## src/rtl/cycle_sequencer.sv

```systemverilog
// Multi-cycle FETCH/DECODE/EXECUTE/MEMORY/WRITEBACK control sequencer with req/ack RAM handshake.
// Optional stall counter output enabled by defining SEQ_STALL_COUNT_EN.
module cycle_sequencer #(
  parameter int unsigned TIMEOUT  = 15,
  parameter logic [3:0]  OP_LOAD  = 4'hA,
  parameter logic [3:0]  OP_STORE = 4'hB,
  parameter logic [3:0]  OP_JUMP  = 4'hC,
  parameter logic [3:0]  OP_HALT  = 4'hF
) (
  input  logic        clk,
  input  logic        reset,
  input  logic        start,
  input  logic        halt_req,
  input  logic [3:0]  opcode,
  input  logic        flag_en_in,
  input  logic        mem_ack,
  output logic        mem_req,
  output logic        mem_rw,
  output logic        addr_sel,
  output logic        ir_en,
  output logic        pc_en,
  output logic        pc_sel,
  output logic        flag_we,
  output logic        reg_we,
  output logic        wb_sel,
  output logic        busy,
  output logic        halted,
  output logic        fault,
  output logic [15:0] instr_count
`ifdef SEQ_STALL_COUNT_EN
  ,
  output logic [15:0] stall_count
`endif
);

  typedef enum logic [2:0] {
    S_IDLE, S_FETCH, S_DECODE, S_EXECUTE, S_MEMORY, S_WRITEBACK, S_HALTED
  } state_t;

  localparam logic [7:0] TO_LAST = 8'(TIMEOUT - 1);

  state_t      state_q, state_d;
  logic [7:0]  tmo_q, tmo_d;
  logic        fault_q, fault_d;
  logic        wbsel_q, wbsel_d;
  logic [15:0] instr_count_q;
  logic        retire;
  state_t      boundary;

  // Every transition into FETCH is an instruction boundary where halt_req is honoured.
  assign boundary = halt_req ? S_HALTED : S_FETCH;

  always_comb begin
    state_d  = state_q;
    tmo_d    = '0;
    fault_d  = fault_q;
    wbsel_d  = wbsel_q;
    retire   = 1'b0;
    mem_req  = 1'b0;
    mem_rw   = 1'b0;
    addr_sel = 1'b0;
    ir_en    = 1'b0;
    pc_en    = 1'b0;
    pc_sel   = 1'b0;
    flag_we  = 1'b0;
    reg_we   = 1'b0;
    wb_sel   = 1'b0;
    unique case (state_q)
      S_IDLE: begin
        if (start) state_d = boundary;
      end
      S_FETCH: begin
        mem_req = 1'b1;
        if (mem_ack) begin
          ir_en   = 1'b1;
          state_d = S_DECODE;
        end else if (tmo_q == TO_LAST) begin
          fault_d = 1'b1;
          state_d = S_HALTED;
        end else begin
          tmo_d = tmo_q + 8'd1;
        end
      end
      S_DECODE: begin
        if (opcode == OP_HALT) begin
          retire  = 1'b1;
          state_d = S_HALTED;
        end else begin
          state_d = S_EXECUTE;
        end
      end
      S_EXECUTE: begin
        flag_we = flag_en_in;
        if (opcode == OP_JUMP) begin
          pc_en   = 1'b1;
          pc_sel  = 1'b1;
          retire  = 1'b1;
          state_d = boundary;
        end else if (opcode == OP_LOAD || opcode == OP_STORE) begin
          state_d = S_MEMORY;
        end else begin
          state_d = S_WRITEBACK;
        end
      end
      S_MEMORY: begin
        mem_req  = 1'b1;
        addr_sel = 1'b1;
        mem_rw   = (opcode == OP_STORE);
        if (mem_ack) begin
          if (opcode == OP_STORE) begin
            pc_en   = 1'b1;
            retire  = 1'b1;
            state_d = boundary;
          end else begin
            wbsel_d = 1'b1;
            state_d = S_WRITEBACK;
          end
        end else if (tmo_q == TO_LAST) begin
          fault_d = 1'b1;
          state_d = S_HALTED;
        end else begin
          tmo_d = tmo_q + 8'd1;
        end
      end
      S_WRITEBACK: begin
        reg_we  = 1'b1;
        wb_sel  = wbsel_q;
        pc_en   = 1'b1;
        retire  = 1'b1;
        wbsel_d = 1'b0;
        state_d = boundary;
      end
      S_HALTED: begin
        if (start && !halt_req) begin
          fault_d = 1'b0;
          state_d = S_FETCH;
        end
      end
      default: state_d = S_IDLE;
    endcase
  end

  always_ff @(posedge clk) begin
    if (reset) begin
      state_q       <= S_IDLE;
      tmo_q         <= '0;
      fault_q       <= 1'b0;
      wbsel_q       <= 1'b0;
      instr_count_q <= '0;
    end else begin
      state_q       <= state_d;
      tmo_q         <= tmo_d;
      fault_q       <= fault_d;
      wbsel_q       <= wbsel_d;
      instr_count_q <= instr_count_q + {15'd0, retire};
    end
  end

  assign busy        = (state_q != S_IDLE) && (state_q != S_HALTED);
  assign halted      = (state_q == S_HALTED);
  assign fault       = fault_q;
  assign instr_count = instr_count_q;

`ifdef SEQ_STALL_COUNT_EN
  logic [15:0] stall_q;
  logic        start_take;

  assign start_take = start && (state_q == S_IDLE || state_q == S_HALTED);

  always_ff @(posedge clk) begin
    if (reset || start_take) begin
      stall_q <= '0;
    end else if (mem_req && !mem_ack && stall_q != '1) begin
      stall_q <= stall_q + 16'd1;
    end
  end

  assign stall_count = stall_q;
`endif

endmodule

```

## config.mk

```make
export PLATFORM = asap7
export DESIGN_NAME = cycle_sequencer
export DESIGN_NICKNAME = d
export VERILOG_FILES = /design/src/rtl/cycle_sequencer.sv
export SDC_FILE = /design/constraint.sdc
export NUM_CORES = 1
export LEC_CHECK = 0
export CAP_MARGIN = 40
export CORE_MARGIN = 1
export CORE_UTILIZATION = 50
export CORNER = TC
export DETAILED_ROUTE_END_ITERATION = 7
export DONT_BUFFER_PORTS = 1
export PLACE_DENSITY = 0.68
export RECOVER_POWER = 50
export SETUP_SLACK_MARGIN = 10.0
export SLEW_MARGIN = 25
export SYNTH_ARGS = -nofsm -noshare
export SYNTH_HDL_FRONTEND = slang
export SYNTH_SLANG_ARGS = --single-unit
```

## constraint.sdc

```tcl
# times in ps, capacitances in fF
create_clock -name clk -period 680 [get_ports clk]
set_clock_uncertainty 10 [all_clocks]
set_input_delay 204 -clock clk [delete_from_list [all_inputs] [get_ports clk]]
set_output_delay 204 -clock clk [all_outputs]
set_load 5 [all_outputs]
```

## asap7_excerpts/config.mk

```make
# Some lines of asap7/config.mk
# A value set with ?= is a default, which the design's own settings replace.
export DONT_USE_CELLS          = *x1p*_ASAP7* *xp*_ASAP7*
export DONT_USE_CELLS          += SDF* ICG*
export MIN_ROUTING_LAYER       ?= M2
export MIN_CLK_ROUTING_LAYER   ?= M4
export MAX_ROUTING_LAYER       ?= M7
```

## asap7_excerpts/tech.lef

```lef
# Some lines of asap7/lef/asap7_tech_1x_201209.lef
LAYER M2
  TYPE ROUTING ;
  DIRECTION HORIZONTAL ;
  WIDTH 0.018 ;
  PITCH 0.045 0.036 ;
END M2
LAYER M3
  TYPE ROUTING ;
  DIRECTION VERTICAL ;
  PITCH 0.036 ;
  WIDTH 0.018 ;
END M3
LAYER M4
  TYPE ROUTING ;
  DIRECTION HORIZONTAL ;
  PITCH 0.048 ;
  WIDTH 0.024 ;
END M4
LAYER M5
  TYPE ROUTING ;
  DIRECTION VERTICAL ;
  PITCH 0.048 ;
  WIDTH 0.024 ;
END M5
LAYER M6
  TYPE ROUTING ;
  DIRECTION HORIZONTAL ;
  PITCH 0.064 ;
  WIDTH 0.032 ;
END M6
LAYER M7
  TYPE ROUTING ;
  DIRECTION VERTICAL ;
  PITCH 0.064 ;
  WIDTH 0.032 ;
  TYPE ROUTING ;
  DIRECTION VERTICAL ;
END M7
# Some lines of asap7/lef/asap7sc7p5t_28_R_1x_220121a.lef
SITE asap7sc7p5t
  CLASS CORE ;
  SIZE 0.054 BY 0.270 ;
END asap7sc7p5t
```

## asap7_excerpts/setRC.tcl

```tcl
# Some lines of asap7/setRC.tcl
# Resistance in kohm and capacitance in fF, per um of wire. Final timing uses extracted values instead.
set_layer_rc -layer M2 -resistance 4.62311E-02 -capacitance 1.84542E-01
set_layer_rc -layer M3 -resistance 3.63251E-02 -capacitance 1.53955E-01
set_layer_rc -layer M4 -resistance 2.03083E-02 -capacitance 1.89434E-01
set_layer_rc -layer M5 -resistance 1.93005E-02 -capacitance 1.71593E-01
set_layer_rc -layer M6 -resistance 1.18619E-02 -capacitance 1.76146E-01
set_layer_rc -layer M7 -resistance 1.25311E-02 -capacitance 1.47030E-01
set_wire_rc -signal -resistance 3.23151E-02 -capacitance 1.73323E-01
set_wire_rc -clock -resistance 5.13971E-02 -capacitance 1.44549E-01
```

## asap7_excerpts/cells.lib

```liberty
/* Parts of the Liberty data used for synthesis and timing (excerpt, values as in the source).
   Cells: for some kinds of gate, the type with the most instances after synthesis (run 1). It also
   covers part of the worst setup path after layout (run 1). Some of that path's arcs have their
   delay table, with only the index points near the path's slews and loads. The other tables are
   samples, cut to their first index points. All files have the units and conditions of the first.
   Everything else is left out. */
/* asap7/lib/NLDM/asap7sc7p5t_INVBUF_RVT_TT_nldm_220122.lib.gz */
library (asap7sc7p5t_INVBUF_RVT_TT_nldm_211120) {
  delay_model : table_lookup;
  capacitive_load_unit (1,ff);
  leakage_power_unit : "1pW";
  time_unit : "1ps";
  voltage_unit : "1V";
  nom_temperature : 25;
  nom_voltage : 0.7;
  operating_conditions (PVT_0P7V_25C) {
    process : 1;
    temperature : 25;
    voltage : 0.7;
  }
  lu_table_template (delay_template_7x7_x1) {
    variable_1 : input_net_transition;
    variable_2 : total_output_net_capacitance;
  }
  cell (INVx1_ASAP7_75t_R) {
    area : 0.04374;
    leakage_power () {
      value : 51.1588;
    }
    pin (Y) {
      direction : output;
      function : "!A";
    }
    pin (A) {
      direction : input;
      capacitance : 0.619928;
      rise_capacitance : 0.619928;
      fall_capacitance : 0.619647;
    }
  }
  cell (INVx4_ASAP7_75t_R) {
    area : 0.08748;
    pin (Y) {
      direction : output;
      function : "!A";
      timing () {
        related_pin : "A";
        timing_sense : negative_unate;
        timing_type : combinational;
        cell_rise (delay_template_7x7_x1) {
          index_1 ("20, 40");
          index_2 ("2.88, 5.76, 11.52, 23.04");
          values ( \
            "11.1416, 14.9496, 20.9625, 32.5006", \
            "14.9641, 20.2065, 28.0286, 40.0879" \
          );
        }
      }
    }
    pin (A) {
      direction : input;
      capacitance : 2.33645;
      rise_capacitance : 2.3361;
      fall_capacitance : 2.33645;
    }
  }
}
/* asap7/lib/NLDM/asap7sc7p5t_SEQ_RVT_TT_nldm_220123.lib */
library (asap7sc7p5t_SEQ_RVT_TT_nldm_220123) {
  power_lut_template (passive_power_template_7x1) {
    variable_1 : input_transition_time;
  }
  cell (DFFHQNx1_ASAP7_75t_R) {
    area : 0.2916;
    leakage_power () {
      value : 229.737;
    }
    pin (QN) {
      direction : output;
      function : "IQN";
    }
    pin (CLK) {
      direction : input;
      capacitance : 0.474736;
      rise_capacitance : 0.474467;
      fall_capacitance : 0.474736;
      internal_power () {
        when : "(!D * !QN)";
        fall_power (passive_power_template_7x1) {
          index_1 ("5, 10, 20");
          values ( \
            "0.573837, 0.570405, 0.564506" \
          );
        }
      }
    }
    pin (D) {
      direction : input;
      capacitance : 0.558822;
      rise_capacitance : 0.558822;
      fall_capacitance : 0.555706;
    }
    ff (IQN,IQNN) {
      clocked_on : "CLK";
      next_state : "!D";
    }
  }
}
/* asap7/lib/NLDM/asap7sc7p5t_SIMPLE_RVT_TT_nldm_211120.lib.gz */
library (asap7sc7p5t_SIMPLE_RVT_TT_nldm_211120) {
  lu_table_template (delay_template_7x7_x1) {
    variable_1 : input_net_transition;
    variable_2 : total_output_net_capacitance;
  }
  power_lut_template (power_template_7x7_x1) {
    variable_1 : input_transition_time;
    variable_2 : total_output_net_capacitance;
  }
  cell (AND3x1_ASAP7_75t_R) {
    area : 0.08748;
    leakage_power () {
      value : 100.76;
    }
    pin (Y) {
      direction : output;
      function : "(A * B * C)";
      internal_power () {
        related_pin : "C";
        rise_power (power_template_7x7_x1) {
          index_1 ("5, 10, 20");
          index_2 ("0.72, 1.44");
          values ( \
            "0.0961498, 0.100344", \
            "0.092988, 0.09699", \
            "0.0883267, 0.0919577" \
          );
        }
      }
    }
    pin (A) {
      direction : input;
      capacitance : 0.589755;
      rise_capacitance : 0.589102;
      fall_capacitance : 0.589755;
    }
    pin (B) {
      direction : input;
      capacitance : 0.553015;
      rise_capacitance : 0.553015;
      fall_capacitance : 0.541101;
    }
    pin (C) {
      direction : input;
      capacitance : 0.55229;
      rise_capacitance : 0.55229;
      fall_capacitance : 0.539277;
    }
  }
  cell (OR2x2_ASAP7_75t_R) {
    area : 0.08748;
    pin (Y) {
      direction : output;
      function : "(A) + (B)";
      timing () {
        related_pin : "A";
        timing_sense : positive_unate;
        timing_type : combinational;
        cell_fall (delay_template_7x7_x1) {
          index_1 ("5, 10");
          index_2 ("1.44, 2.88");
          values ( \
            "23.2918, 26.7255", \
            "24.6665, 28.09" \
          );
        }
      }
    }
    pin (A) {
      direction : input;
      capacitance : 0.506717;
      rise_capacitance : 0.495458;
      fall_capacitance : 0.506717;
    }
    pin (B) {
      direction : input;
      capacitance : 0.520764;
      rise_capacitance : 0.520764;
      fall_capacitance : 0.519559;
    }
  }
  cell (OR3x2_ASAP7_75t_R) {
    area : 0.10206;
    pin (Y) {
      direction : output;
      function : "(A) + (B) + (C)";
      timing () {
        related_pin : "A";
        timing_sense : positive_unate;
        timing_type : combinational;
        cell_rise (delay_template_7x7_x1) {
          index_1 ("20, 40");
          index_2 ("2.88, 5.76");
          values ( \
            "23.6211, 29.562", \
            "28.4223, 34.467" \
          );
        }
      }
    }
    pin (A) {
      direction : input;
      capacitance : 0.59146;
      rise_capacitance : 0.59146;
      fall_capacitance : 0.590717;
    }
    pin (B) {
      direction : input;
      capacitance : 0.551112;
      rise_capacitance : 0.539741;
      fall_capacitance : 0.551112;
    }
    pin (C) {
      direction : input;
      capacitance : 0.58047;
      rise_capacitance : 0.568895;
      fall_capacitance : 0.58047;
    }
  }
  cell (OR5x2_ASAP7_75t_R) {
    area : 0.13122;
    pin (Y) {
      direction : output;
      function : "(A) + (B) + (C) + (D) + (E)";
      timing () {
        related_pin : "D";
        timing_sense : positive_unate;
        timing_type : combinational;
        cell_fall (delay_template_7x7_x1) {
          index_1 ("5, 10, 20");
          index_2 ("2.88, 5.76");
          values ( \
            "60.1338, 68.2221", \
            "61.313, 69.4385", \
            "63.3623, 71.4541" \
          );
        }
      }
    }
    pin (A) {
      direction : input;
      capacitance : 0.517105;
      rise_capacitance : 0.517105;
      fall_capacitance : 0.514961;
    }
    pin (B) {
      direction : input;
      capacitance : 0.469478;
      rise_capacitance : 0.457891;
      fall_capacitance : 0.469478;
    }
    pin (C) {
      direction : input;
      capacitance : 0.467634;
      rise_capacitance : 0.455843;
      fall_capacitance : 0.467634;
    }
    pin (D) {
      direction : input;
      capacitance : 0.469152;
      rise_capacitance : 0.456559;
      fall_capacitance : 0.469152;
    }
    pin (E) {
      direction : input;
      capacitance : 0.506193;
      rise_capacitance : 0.492703;
      fall_capacitance : 0.506193;
    }
  }
}
```

# Cells and area after synthesis (run 1), for the excerpt's cell types
# synth_cells_by_type
cell,count,total_area_um2
DFFHQNx1,29,8.456
INVx1,28,1.225
AND3x1,23,2.012
OR2x2,6,0.525
INVx4,2,0.175
OR5x2,1,0.131
OR3x2,1,0.102
other types (29),133,13.880
all cells,223,26.506

# Worst setup path after layout (run 1), arc by arc
# With extracted wires. A load is pins plus wire; the timer also models wire resistance, so a delay can differ from the table's value at that load.
# layout_launch
path_type,input port to output port
input_arrival_ps,204.0
# layout_arcs
cell,arc,edge_in_out,wire_delay_in_ps,input_transition_ps,fanout,load_fF,arc_delay_ps,t_out_ps
OR2x2,A to Y,fall to fall,0.4,1.2,3,2.44,24.6,228.9
OR5x2,D to Y,fall to fall,0.2,14.8,2,3.08,62.8,291.9
INVx4,A to Y,fall to rise,0.2,27.8,3,6.47,17.5,309.6
OR3x2,A to Y,rise to rise,0.4,21.6,1,5.13,28.4,338.4
# layout_path_end
t_arrival_ps,338.9
t_required_ps,466.0
slack_ps,127.1

==> results of run 1 <==
[critical path: stages]
cell and delay, ps:
OR2x2 25, OR5x2 63, INVx4 18, OR3x2 28
[sequential cells by signal, summed over array words and instances, names as in the netlist]
signal	cells
fault	1
wbsel_q	1
state_q	3
tmo_q	8
instr_count	16
[stage by stage]
step	cell area, sq um	cells
4_1_cts	27.9	273
5_1_grt	27.9	273
2_1_floorplan	26.5	223
3_3_place_gp	27.1	265
6_report	27.9	273
3_5_place_dp	27.1	265
[where the power goes]
group | switching, W | leakage, nW | total (W) | internal (W)
registers | 0.0000122 | 6.37 | 0.0000687 | 0.0000565
logic | 0.0000378 | 17.1 | 0.0000648 | 0.0000270
clock network | 0.0000176 | 0.921 | 0.0000365 | 0.0000189
[cell families (layout without fill, tap and decap cells)]
| kind of cell | after synthesis | count (layout) | synth area share (%) |
|---|---|---|---|
| simple gates | 98 | 98 | 34.9 |
| compound gates | 49 | 49 | 21.0 |
| buf+inv | 42 | 40 | 9.13 |
| flops | 29 | 29 | 31.9 |
| xor+xnor | 5 | 5 | 3.03 |
[placed cells by master (no fill, tap or decap), drive strengths merged, types with 5 or more instances in the layout]
cell / count
DFFHQN: 29
INV: 32
OR3: 13
OA21: 18
OR5: 5
BUF: 8
AOI21: 7
NOR2: 10
NAND2: 9
AND2: 13
OR2: 6
OR4: 7
AO21: 7
AND3: 26
[worst paths after layout]
path,cells after the start,start,slack [ps],to
max,4,opcode[1],127,pc_en
min,1,instr_count[2],46,instr_count[2]
max reg2reg,6,state_q[1],277,instr_count[8]
min reg2reg,1,instr_count[2],46,instr_count[2]
[metal layers]
layer / track usage [%] / up-vias
M1: - / 774
M2: 15.5 / 1032
M3: 13.8 / 136
M4: 4.20 / 18
M5: 2.42 / 0
M6: 0 / 0
M7: 0 / -
[layout make-up]
class                   count  share of cell area (%)
inverters                  32                    5.43
multi-input cells         152                    56.0
flip-flops and latches     29                    30.3
well taps                  52                    5.43
clock buffers               8                    2.87
==> results.txt, run 1 <==
Run status -> finished clean
Most frequent cells after synthesis -> 29 x DFFHQNx1, 28 x INVx1, 23 x AND3x1
Overflow left after global routing -> 0
Peak supply drop -> 1.28 mV
Die X -> 9.28 um
Headroom to the max-slew limit -> 47.6%
First-pass GRT wire length -> 825 um
Worst Hold Class -> flip-flop to flip-flop
Final antenna diode count -> 0
Post-synth ARST share -> 0%
Synth Warn # -> 1
Synth top area share -> 31.9%
Final worst slack -> 127 ps
Final hold violation count -> 0
Yosys reg bits -> 29
DP Worst Slack -> 127 ps
Die Area -> 86.1 sq um
Vias per cell -> 7.18
CTS sink count -> 29
# fillers -> 292
Multi-input logic area -> 15.6 sq um
Pwr Density -> 6090 nW/um^2
Ports -> 38
RSZ-0062 raised after global routing -> false
Top Layer Used -> M5
Distinct cells, synth -> 36
GP Congestion -> 0.569
Fin Hold WS -> 45.6 ps
Minimum clock period -> 553 ps
Detailed placement HPWL -> 381 um
# resized after CTS -> 0
Max Freq -> 1810 MHz
Worst-skew pair later-pin latency -> 50 ps
Max-Cap Viols -> 0
Leak -> 24.4 nW
Die H -> 9.28 um
Critical path capture point type -> output pin
Main synth FF type -> DFFHQNx1
Vias post-DR -> 1960
Root buf cell -> BUFx2
Final setup violation count -> 0
DRT M2 WL -> 184 um
Violation count after the first detailed-route iteration -> 39
Core Util, Final -> 54.9%
Measured slew at the worst slew-check pin -> 168 ps
CP Class -> input pin to output pin
Pin count of the biggest net entering global routing -> 21
Final Net Count -> 230
Final ANT Viol Nets -> 0
Register area share after synthesis -> 31.9%
Syn Area/Cell -> 0.119 sq um
Core area -> 50.8 sq um
Syn nets -> 233
Post-synth top area cell -> DFFHQNx1
Total Power -> 0.000170 W
Critical Path RT -> 466 ps
Sequential standard cell area -> 8.46 sq um
Nature of the critical path startpoint -> input pin
Layout area overhead -> 5.28%
Overall Global Routing Usage -> 7.34%
Port Buffers -> 0
Tcrit/Tclk final -> 81.3%
Post-Synthesis Cells -> 223
Maximum clock insertion buffer count -> 2
Most frequent cell after synthesis -> DFFHQNx1
Drt drc -> 0
M3 wire len -> 235 um
Critical path data arrival time -> 339 ps
CTS tree -> built
Share of cells above drive strength 1 -> 29.0%
Worst-path maximum fanout -> 6
Vias in the first global route -> 1783
Final WL -> 505 um
CTS clk-pin slew, worst paths -> 29 ps
DR WL/cell -> 1.85 um
Post-Syn Area -> 26.5 sq um
CTS Hold Bufs -> 0
Setup_tns -> 0 ps
Htree depth -> 2
Num rows -> 26
Synth area leaders -> DFFHQNx1 32%, AND3x1 7.6%, OA21x2 6.9%, INVx1 4.6%, AND2x2 4.3%
Final Max Slew Viols -> 0
1st-pass router iterations -> 3
M4 wire length -> 67 um
Initial cell density of the core -> 52.2%
Setup bufs post-CTS -> 0
Total CTS buffers -> 5
(Power assumes the default switching activity.)
==> inputs of run 2 (changes only) <==
Clock period 680 ps to 515 ps, I/O delays scaled along.
==> run 2 against run 1 <==
Effect of this change:
- routed wire length grew 0.99%
- total power grew 29%
- via count grew 1.7%
- critical path depth grew 1
- worst hold slack gained 2.4 ps
- design area grew 0.21%
- global-route usage shrank 0.19 points
- worst setup slack lost 77 ps
- first-iteration DRC count shrank 5.1%
- non-clock buffer count grew 3
- critical endpoint unchanged
- largest power group is now combinational logic
==> results.txt, run 2 (synthesis results as in run 1) <==
Run status -> finished clean
Detailed placement HPWL -> 380 um (-0.26%)
Area after DPL -> 27.4 sq um (+0.97%)
Die Area -> 86.1 sq um (unchanged)
First-pass GRT wire length -> 809 um (-1.9%)
Layout area overhead -> 5.50%
Minimum clock period -> 465 ps
DP Worst Slack -> 61.1 ps (-65.9 ps)
Final antenna diode count -> 0 (unchanged)
Violation count after the first detailed-route iteration -> 37 (-5.1%)
Pin count of the biggest net entering global routing -> 21 (unchanged)
CP max-delay cell -> OR5x2
Max FFs per register -> 16 (unchanged)
Setup bufs post-CTS -> 0 (unchanged)
# resized after CTS -> 0 (unchanged)
CP top delay family -> buffers and inverters
Port Buffers -> 0 (unchanged)
Max-Cap Viols -> 0 (unchanged)
Slowest stage delay, CP -> 69 ps (+6 ps)
Worst-skew pair later-pin latency -> 50 ps (about the same)
1st-pass router iterations -> 3 (unchanged)
Critical path data arrival time -> 301 ps (-38 ps)
Vias post-DR -> 1994 (+1.7%)
CTS sink count -> 29 (unchanged)
Layout Cells excl Fill -> 276 (+1.1%)
Measured slew at the worst slew-check pin -> 109 ps (-59.1 ps)
Vias in the first global route -> 1834 (+2.9%)
Worst-path maximum fanout -> 14 (+8)
CTS Hold Bufs -> 0 (unchanged)
Post-route cell area -> 28.0 sq um (+0.21%)
Crit path cell chain -> BUFx2 > INVx1 > OR5x2 > INVx4 > OR3x2
CP Class -> flip-flop to output pin
CTS tree -> built
Vias per cell -> 7.22 (+0.63%)
DR WL/cell -> 1.85 um (-0.11%)
Htree depth -> 2 (unchanged)
Maximum clock insertion buffer count -> 2 (unchanged)
Final WL -> 510 um (+0.99%)
Tcrit/Tclk final -> 90.3%
Critical path capture point type -> output pin
Die X -> 9.28 um (unchanged)
Worst Hold Class -> flip-flop to flip-flop
Overall Global Routing Usage -> 7.15% (-0.19 points)
CP Buf/Inv Count -> 3 (+2)
Final Max Slew Viols -> 0 (unchanged)
Headroom to the max-slew limit -> 66.0% (+18 points)
Final worst slack -> 49.9 ps (-77.1 ps)
# fillers -> 271 (-7.2%)
Total CTS buffers -> 5 (unchanged)
Ports -> 38 (unchanged)
Final hold violation count -> 0 (unchanged)
# placed instances -> 268 (+1.1%)
Final setup violation count -> 0 (unchanged)
Final ANT Viol Nets -> 0 (unchanged)
Root buf cell -> BUFx2
CTS clk-pin slew, worst paths -> 31 ps (+2 ps)
Most frequent cells in the layout -> 29 x INVx1, 29 x DFFHQNx1, 23 x AND3x1
RSZ-0062 raised after global routing -> false
GP Congestion -> 0.574 (+0.93%)
Share of cells above drive strength 1 -> 29.9% (+0.95 points)
Pwr Density -> 7820 nW/um^2 (+28%)
Critical Path RT -> 351 ps (-116 ps)
Num rows -> 26 (unchanged)
Max Freq -> 2150 MHz
Initial cell density of the core -> 52.2% (unchanged)
Peak supply drop -> 1.82 mV (+42%)
Setup_tns -> 0 ps (unchanged)
Overflow left after global routing -> 0 (unchanged)
Core area -> 50.8 sq um (unchanged)
Nature of the critical path startpoint -> flip-flop
Die H -> 9.28 um (unchanged)
Drt drc -> 0 (unchanged)
Final Net Count -> 233 (+1.3%)
Leak -> 24.4 nW (+0.18%)
==> run 2: path summary, 6_finish.rpt <==
check | from | endpoint | slack (ps) | cells past startpoint
worst max register to register | state_q[2] | instr_count[1] | 156 | 7
worst max-delay path | state_q[2] | pc_en | 50 | 5
worst min register to register | instr_count[2] | instr_count[2] | 48 | 1
worst min-delay path | instr_count[2] | instr_count[2] | 48 | 1
==> run 2: power by group <==
group          internal [W]  switching, W
registers         0.0000745    0.00000494
clock network     0.0000161     0.0000236
logic             0.0000380     0.0000615
total              0.000129     0.0000900
==> run 2: per-stage QoR <==
stage | utilization [%] | total power, W | hold WS, ps
after CTS | 55.1 | 0.000220 | 47.3
after floorplan | - | 0.000176 | 44.5
after global placement | 53.9 | 0.000182 | 46.2
final | 55.1 | 0.000219 | 48.0
after detailed placement | 53.9 | 0.000183 | 48.0
after global routing | 55.1 | 0.000225 | 48.6
==> run 2: routing by layer <==
metal / GRT usage [%] / vias to the layer above / share of wire, % / wire, um
M3: 13.8 / 138 / 47 / 241
M7: 0 / - / 0 / 0
M6: 0 / 0 / 0 / 0
M5: 2.47 / 0 / 3.7 / 19
M2: 14.5 / 1055 / 35 / 181
M4: 4.25 / 21 / 13 / 68
M1: - / 780 / - / -
==> run 2: area by class of cell <==
| type | instances | area (sq um) | area share [%] |
|---|---|---|---|
| multi-input cells | 152 | 15.6 | 55.9 |
| flip-flops and latches | 29 | 8.46 | 30.2 |
| well taps | 52 | 1.52 | 5.42 |
| inverters | 32 | 1.50 | 5.37 |
| clock buffers | 7 | 0.554 | 1.98 |
| repair buffers | 3 | 0.233 | 0.834 |
| clock inverters | 1 | 0.0729 | 0.261 |
